--- config.mk ---
export PLATFORM = asap7
export DESIGN_NAME = scan_sequencer
export DESIGN_NICKNAME = d
export VERILOG_FILES = /design/src/rtl/knight_rider_pkg.sv /design/src/rtl/tick_prescaler.sv /design/src/rtl/scan_sequencer.sv
export SDC_FILE = /design/constraint.sdc
export NUM_CORES = 1
export LEC_CHECK = 0
export ABC_CLOCK_PERIOD_IN_PS = 664
export BUFFER_PORTS_ARGS = -buffer_cell BUFx2_ASAP7_75t_R
export CORE_AREA = 1 1 13 13.2
export CORNER = WC
export CTS_CLUSTER_DIAMETER = 8
export DETAILED_ROUTE_END_ITERATION = 8
export DIE_AREA = 0 0 14 14.2
export GPL_TIMING_DRIVEN = 0
export PLACE_DENSITY = 0.77
export SETUP_SLACK_MARGIN = 50.0
export SYNTH_ARGS = -nofsm -noshare
export SYNTH_HDL_FRONTEND = slang
export SYNTH_SLANG_ARGS = --single-unit
--- constraint.sdc ---
# times in ps, capacitances in fF
create_clock -name clk_in -period 664 [get_ports clk_in]
set_input_delay 0 -clock clk_in [delete_from_list [all_inputs] [get_ports clk_in]]
set_output_delay 0 -clock clk_in [all_outputs]
set_load 5 [all_outputs]
--- src/rtl/knight_rider_pkg.sv ---
// Shared types and width helpers for the Knight Rider light bar sequencer.
package knight_rider_pkg;

   typedef enum logic [1:0] {
      SCAN_UP,
      HOLD_TOP,
      SCAN_DOWN,
      HOLD_BOTTOM
   } scan_state_t;

   // Position index width; never narrower than one bit.
   function automatic int pos_w(input int num_leds);
      return (num_leds > 1) ? $clog2(num_leds) : 1;
   endfunction

   // Hold counter width; HOLD_STEPS=0 still gets a (never used) one-bit counter.
   function automatic int hold_w(input int hold_steps);
      return (hold_steps > 0) ? (($clog2(hold_steps + 1) > 0) ? $clog2(hold_steps + 1) : 1) : 1;
   endfunction

endpackage

--- src/rtl/tick_prescaler.sv ---
// Programmable step prescaler with a shadowed period that is swapped in on a tick.
module tick_prescaler #(
   parameter int CNT_W        = 24,
   parameter int RESET_PERIOD = 12_500_000
) (
   input  logic             clk_in,
   input  logic             reset,
   input  logic             enable,
   input  logic [CNT_W-1:0] period_in,
   input  logic             period_load,
   output logic             tick,
   output logic             period_pending
);

   logic [CNT_W-1:0] cnt_reg;
   logic [CNT_W-1:0] period_reg;
   logic [CNT_W-1:0] shadow_reg;
   logic             pending_reg;
   logic [CNT_W-1:0] last_count;

   // A zero period behaves as a period of one: tick on every enabled cycle.
   assign last_count     = (period_reg == '0) ? '0 : period_reg - CNT_W'(1);
   assign tick           = enable && !reset && (cnt_reg == last_count);
   assign period_pending = pending_reg;

   always_ff @(posedge clk_in) begin
      if (reset) begin
         cnt_reg     <= '0;
         period_reg  <= CNT_W'(RESET_PERIOD);
         shadow_reg  <= '0;
         pending_reg <= 1'b0;
      end else begin
         if (tick)
            cnt_reg <= '0;
         else if (enable)
            cnt_reg <= cnt_reg + CNT_W'(1);

         if (tick && pending_reg) begin
            period_reg  <= shadow_reg;
            pending_reg <= 1'b0;
         end
         // Placed last so a load coincident with a tick stays pending for the next one.
         if (period_load) begin
            shadow_reg  <= period_in;
            pending_reg <= 1'b1;
         end
      end
   end

endmodule

--- src/rtl/scan_sequencer.sv ---
// Knight Rider light bar: one lit LED sweeps up and down, holding at each end.
module scan_sequencer
   import knight_rider_pkg::*;
#(
   parameter int NUM_LEDS     = 8,
   parameter int CNT_W        = 24,
   parameter int RESET_PERIOD = 12_500_000,
   parameter int HOLD_STEPS   = 2
) (
   input  logic                clk_in,
   input  logic                reset,
   input  logic                enable,
   input  logic [CNT_W-1:0]    period_in,
   input  logic                period_load,
   output logic                period_pending,
   output logic [NUM_LEDS-1:0] leds,
   output logic                step_tick,
   output logic                at_end
);

   localparam int                POS_W     = pos_w(NUM_LEDS);
   localparam int                HOLD_W    = hold_w(HOLD_STEPS);
   localparam logic [POS_W-1:0]  POS_TOP   = POS_W'(NUM_LEDS - 1);
   localparam logic [HOLD_W-1:0] HOLD_LAST = HOLD_W'(HOLD_STEPS - 1);

   scan_state_t         state_reg, state_next;
   logic [POS_W-1:0]    pos_reg, pos_next;
   logic [HOLD_W-1:0]   hold_reg, hold_next;
   logic [NUM_LEDS-1:0] leds_reg, leds_next;
   logic                tick;

   tick_prescaler #(
      .CNT_W        (CNT_W),
      .RESET_PERIOD (RESET_PERIOD)
   ) u_prescaler (
      .clk_in         (clk_in),
      .reset          (reset),
      .enable         (enable),
      .period_in      (period_in),
      .period_load    (period_load),
      .tick           (tick),
      .period_pending (period_pending)
   );

   always_comb begin
      state_next = state_reg;
      pos_next   = pos_reg;
      hold_next  = hold_reg;
      case (state_reg)
         SCAN_UP: begin
            pos_next = pos_reg + POS_W'(1);
            if (pos_next == POS_TOP) begin
               state_next = (HOLD_STEPS == 0) ? SCAN_DOWN : HOLD_TOP;
               hold_next  = '0;
            end
         end
         HOLD_TOP: begin
            hold_next = hold_reg + HOLD_W'(1);
            if (hold_reg == HOLD_LAST) begin
               state_next = SCAN_DOWN;
               hold_next  = '0;
            end
         end
         SCAN_DOWN: begin
            pos_next = pos_reg - POS_W'(1);
            if (pos_next == '0) begin
               state_next = (HOLD_STEPS == 0) ? SCAN_UP : HOLD_BOTTOM;
               hold_next  = '0;
            end
         end
         HOLD_BOTTOM: begin
            hold_next = hold_reg + HOLD_W'(1);
            if (hold_reg == HOLD_LAST) begin
               state_next = SCAN_UP;
               hold_next  = '0;
            end
         end
         default: state_next = SCAN_UP;
      endcase
   end

   // One-hot decode of the next position.
   genvar gi;
   generate
      for (gi = 0; gi < NUM_LEDS; gi++) begin : g_led
         assign leds_next[gi] = (pos_next == POS_W'(gi));
      end
   endgenerate

   always_ff @(posedge clk_in) begin
      if (reset) begin
         state_reg <= SCAN_UP;
         pos_reg   <= '0;
         hold_reg  <= '0;
         leds_reg  <= NUM_LEDS'(1);
      end else if (tick) begin
         state_reg <= state_next;
         pos_reg   <= pos_next;
         hold_reg  <= hold_next;
         leds_reg  <= leds_next;
      end
   end

   assign leds      = leds_reg;
   assign step_tick = tick;
   assign at_end    = (pos_reg == '0) || (pos_reg == POS_TOP);

endmodule
Yosys cells after proc, flatten, opt, wreduce, memory -nomap -nowiden --
Cells that the tools add are included.
Operators by class: $add $sub $neg 5, equal/unequal tests 18, muxes and demuxes 13, reduce and logical (&&, ||, !) cells 15
Operators by type and width (count):
- 24-bit by 1-bit adder with 24-bit output, second input constant | 1
- 24-bit == test | 1
- 24-bit zero test | 1
- 24-bit 2-to-1 mux | 1
- 24-bit by 1-bit subtractor with 24-bit output, second input constant | 1
- 3-bit == test, second input constant | 6
- 2-bit 2-to-1 mux | 7
- 3-bit zero test | 3
- 2-bit != test, second input constant | 4
- 2-bit one-hot mux with 4 select lines | 1
- 3-bit by 2-bit == test with 1-bit output, second input constant | 2
- 2-bit one-hot mux with 3 select lines | 1
- 3-bit one-hot mux with 2 select lines | 1
- 5-bit AND reduction | 1
- 2-bit by 1-bit == test with 1-bit output, second input constant | 2
- 2-bit == test, second input constant | 2
- 2-bit OR reduction | 2
- 3-bit by 1-bit adder with 3-bit output, second input constant | 1
- 3-bit by 1-bit == test with 1-bit output, second input constant | 1
- 1-bit logical AND | 3
- 3-bit AND reduction | 1
- 3-bit by 1-bit subtractor with 3-bit output, second input constant | 1
- 2-bit by 1-bit adder with 2-bit output, second input constant | 1
- 2-bit zero test | 1
- 4 further kinds | 5
Word-level totals: flip-flop bits (word level) 88, bits of input ports 28, output and inout port bits 11

Depth between registers and ports, before layout --
depth in word-level cells 7, depth in mapped cells 13, mapped depth without buffers 9

By module --
A second synthesis with hierarchy kept.
Second synthesis, totals: cells, all modules 660, area, all modules 84.039 µm²
Modules (own cells, without submodules):
- tick_prescaler | instances 1, cells an instance 559, area an instance 71.661 µm²
- scan_sequencer | instances 1, cells an instance 101, area an instance 12.378 µm²

Least setup slack after synthesis --
Ideal clock, no wire load.
kind flip-flop to flip-flop, start reg u_prescaler.period_reg[1], end reg u_prescaler.period_reg[22], setup time 27.3 ps, arrival time 651.8 ps, slack -15.1 ps, cell stages (with the launch flop) 12, clock period less this slack 679.1 ps, path through DFFHQNx1 > AND4x2 > AND5x1 > XNOR2x2 > AO222x2 > AO221x1 > AOI211x1 > AND5x2 > BUFx6f > BUFx6f > OA211x2 > BUFx3
On the way: cells in the longest elaborated chain, start to end 5, elaborated cells between the ends (all ways) 6
Ends and longest elaborated chain:
- start: declaration | line tick_prescaler.sv:16 | logic [CNT_W-1:0] period_reg;
- start signal: assignment | line tick_prescaler.sv:29 | period_reg <= CNT_W'(RESET_PERIOD);
- start signal: assignment | line tick_prescaler.sv:39 | period_reg <= shadow_reg;
- 24-bit by 1-bit subtractor with 24-bit output / 24-bit zero test (equally long branches) | line tick_prescaler.sv:22 | assign last_count = (period_reg == '0) ? '0 : period_reg - CNT_W'(1);
- 24-bit 2-to-1 mux * | line tick_prescaler.sv:22
- 24-bit == test * | line tick_prescaler.sv:23 | assign tick = enable && !reset && (cnt_reg == last_count);
- 1-bit logical AND * | line tick_prescaler.sv:23
- 1-bit logical AND * | line tick_prescaler.sv:38 | if (tick && pending_reg) begin
Mark *: on every way between the ends. The rest lies on a longest branch, timed or not. A chain may end at the register's enable or synchronous reset.

Worst setup path after layout --
start reg u_prescaler.period_reg[0], end reg u_prescaler.period_reg[4]
Same word-level chain as after synthesis.

==> flow_summary.yaml <==
synthesis:
  synth-compound-area-share_pct: 17.34
  syn_nets: 630
  async_flop_share_pct: 0
  ys.warnings.count: 1
  ys_types: 43
  synth_fa_ha_area_share_pct: 0
  yosysTopAreaCellShare_pct: 33.35
  syn_area_per_cell_um2: 0.1278
  synth_area_leaders: "DFFHQNx1, NAND2x1, XNOR2x2"
  synth_comb_area_leader: "simple AND/OR/NAND/NOR gates"
  synth_xor_area_share_pct: 8.338
  yosysSeqAreaShare_pct: 33.35
  yosys.area_share.simple_pct: 29.71
  yosys.area.top_type: "DFFHQNx1"
  syn_area_um2: 76.94
  syn_inst: 602
  yosys_register_bits: 88
  ys.flop_type: "DFFHQNx1"
worst_setup_path:
  slowest_stage: "DFFHQNx1"
  crit_path_start: "u_prescaler.period_reg[0]$_SDFFE_PP0P_"
  crit_top_cell: "BUFx6f"
  startpoint_type: "flop"
  crit_family: "simple AND/OR/NAND/NOR gates"
  arrival_ps: 821
  path_buf_inv: 6
  worstPathRequired_ps: 764
  path_class: "flop to flop"
  r2r_start: "u_prescaler.period_reg[0]$_SDFFE_PP0P_"
  path_max_fanout: 6
  endpoint_kind: "flop"
  path_cells: "BUFx6f > AND4x2 > AND4x2 > BUFx12f > AOI21x1 > AO222x2 > AO221x1 > AOI211x1 > BUFx3 > AND5x2 > BUFx6f > BUFx6f > NAND2x1 > OA211x2 > BUFx3"
  slowest_delay_ps: 86
power:
  swShare_pct: 21.58
  p_switching_uw: 51.95
  comb_power_share_pct: 8.7
  ir_drop_mv: 1.144
  clock_power_share_pct: 38.1
  pwr-share-seq_pct: 53.3
  p_int_uw: 187.4
  power.leakage_uw: 1.405
  power_uw: 240.7
  power_density_nw_per_um2: 2624
layout:
  multiInputGateArea_um2: 42.69
  layout.core_utilization_pct: 64.71
  final_nets: 762
  regArea_um2: 25.66
  fin_area_um2: 91.74
  fill_cells: 692
  num_antenna_cells: 0
  syn_to_final_growth_pct: 19.23
  drive_gt1_share_pct: 48.64
grt:
  track_usage_pct: 9.256
  grt_max_degree: 15
  overflow: 0
  grt_pass1_vias: 5243
  grt_pass1_wl_um: 2367
sta:
  holdWs_ps: 17.58
  period_needed_ps: 720.6
  min_period_over_period_pct: 108.5
  rsz0062_at_grt: "true"
  clock_skew_ps: 7.315
  setup_ws_ps: -56.58
  hold_viol_final: 0
  fmax_mhz: 1388
  worst_pin_slew_ps: 100.8
  finalSetupViolCount: 64
  maxSlewViolCount: 0
  max_slew_margin_pct: 68.51
place:
  post-dp-hpwl_um: 1074
  place_ws_ps: -56.95
  place_area_um2: 82.35
  io_buffers: 38
  gp_congestion: 0.5838
detailed_routing:
  drtIter0Drc: 113
  ant_nets: 0
  wl_um: 1470
  vias_per_cell: 6.770
  firstDrtPassIters: 3
  wl_per_cell_um: 1.780
  drc: 0
  routed-via-count: 5592
run_status:
  violations: "negative setup slack"
  status: "complete, but fails checks"
die:
  die_h_um: 14.20
  ios: 39
  die_area_um2: 198.8
  row_count: 44
  coreArea_um2: 141.8
  start_util_pct: 54.27
  die_x_um: 14
run:
  drv_cap: 0
clocking:
  clockRootBuffer: "BUFx4"
  cts.path.max_buffers: 2
  insertion_delay_ps: 97
  cts_tree: "done"
  cts_max_level: 3
  cts_buffers: 9
  path_clk_slew_ps: 41
  clock-sinks: 88
worst_hold_path:
  hold_path.class: "input port to flop"
  hold_start: "enable"
## layout by cell type, fill, tap and decap left out, types with 24 or more instances in the layout
| cell | netlist | routed |
|---|---|---|
| BUFx3 | 13 | 24 |
| INVx1 | 58 | 58 |
| BUFx2 | 42 | 143 |
| AND3x1 | 37 | 37 |
| DFFHQNx1 | 88 | 88 |
| AND2x2 | 27 | 27 |
| OA211x2 | 39 | 39 |
| AO21x1 | 30 | 30 |
| XNOR2x2 | 31 | 31 |
| NAND2x1 | 62 | 61 |
## worst paths after layout
kind / endpoint / slack, ps / cells after the start
worst max-delay path: u_prescaler.period_reg[4]$_SDFFE_PP0P_ / -57 / 15
worst min-delay path: u_prescaler.cnt_reg[1]$_SDFFE_PP0P_ / 18 / 6
worst max register to register: u_prescaler.period_reg[4]$_SDFFE_PP0P_ / -57 / 15
worst min register to register: hold_reg[1]$_SDFFE_PP0P_ / 90 / 1
## logic make-up (layout without fill, tap and decap cells)
| family | after synthesis | in the layout |
|---|---|---|
| compound gates | 118 | 118 |
| buf+inv | 123 | 259 |
| flops | 88 | 88 |
| simple gates | 233 | 233 |
| xor+xnor | 40 | 40 |
## worst min-delay path, cell delays in order
cell	delay, ps
BUFx2	24
BUFx2	28
BUFx2	30
INVx1	17
OAI21x1	14
AND3x1	25
## metal layers
metal	global-route usage, %	vias up	wire length [µm]
M7	0	-	0
M3	20.48	274	772
M4	1.985	33	106
M5	2.780	0	36
M1	-	2303	-
M6	0	0	0
M2	19.36	2982	554
## through the flow
| stage | instances | TNS (ps) |
|---|---|---|
| 2_1_floorplan | 602 | -123.7 |
| 3_3_place_gp | 728 | -1576 |
| 3_5_place_dp | 728 | -1697 |
| 4_1_cts | 819 | -1728 |
| 5_1_grt | 826 | -2732 |
| 6_report | 826 | -1884 |
## power by group through the flow
stage | combinational, µW | clock, µW | sequential [µW]
after CTS | 20.2 | 92.0 | 128
after global placement | 16.0 | 0 | 133
after detailed placement | 16.3 | 0 | 133
after global routing | 21.8 | 95.9 | 128
after floorplan | 12.5 | 0 | 133
final | 20.9 | 91.6 | 128
## cells in the mapped netlist, types with 2 or more instances
cell and instances:
AO21x1 30, NAND2x1 62, OA21x2 12, NAND3x1 2, XOR2x2 9, OAI21x1 9
XNOR2x2 31, OR5x1 3, BUFx3 13, AND3x1 37, AOI21x1 14, BUFx2 42
OA211x2 39, AND4x2 5, AND2x2 27, AOI221x1 2, NOR2x1 9, INVx1 58
BUFx6f 6, NOR3x1 8, DFFHQNx1 88, AND4x1 18, OR3x1 14, OR4x1 10
AO221x1 3, OR2x2 21, BUFx12f 4, AND5x2 3, AND5x1 8, OAI22x1 2
## what timing repair did
item,in CTS,in global routing
setup buffers,25,2
endpoints found under the hold margin,54,5
setup endpoints to repair,65,65
resized for setup,15,10
pin swaps,5,4
gates cloned,3,0
hold buffers,48,5
## area by class of cell
type                    instances  area share [%]
multi-input cells             391           46.54
repair buffers                121           10.51
clock buffers                  13           2.257
plain buffers                  65           6.977
flip-flops and latches         88           27.97
clock inverters                 2          0.1907
inverters                      58           2.765
well taps                      88           2.797
No activity file was read; power rests on OpenSTA's default activity.
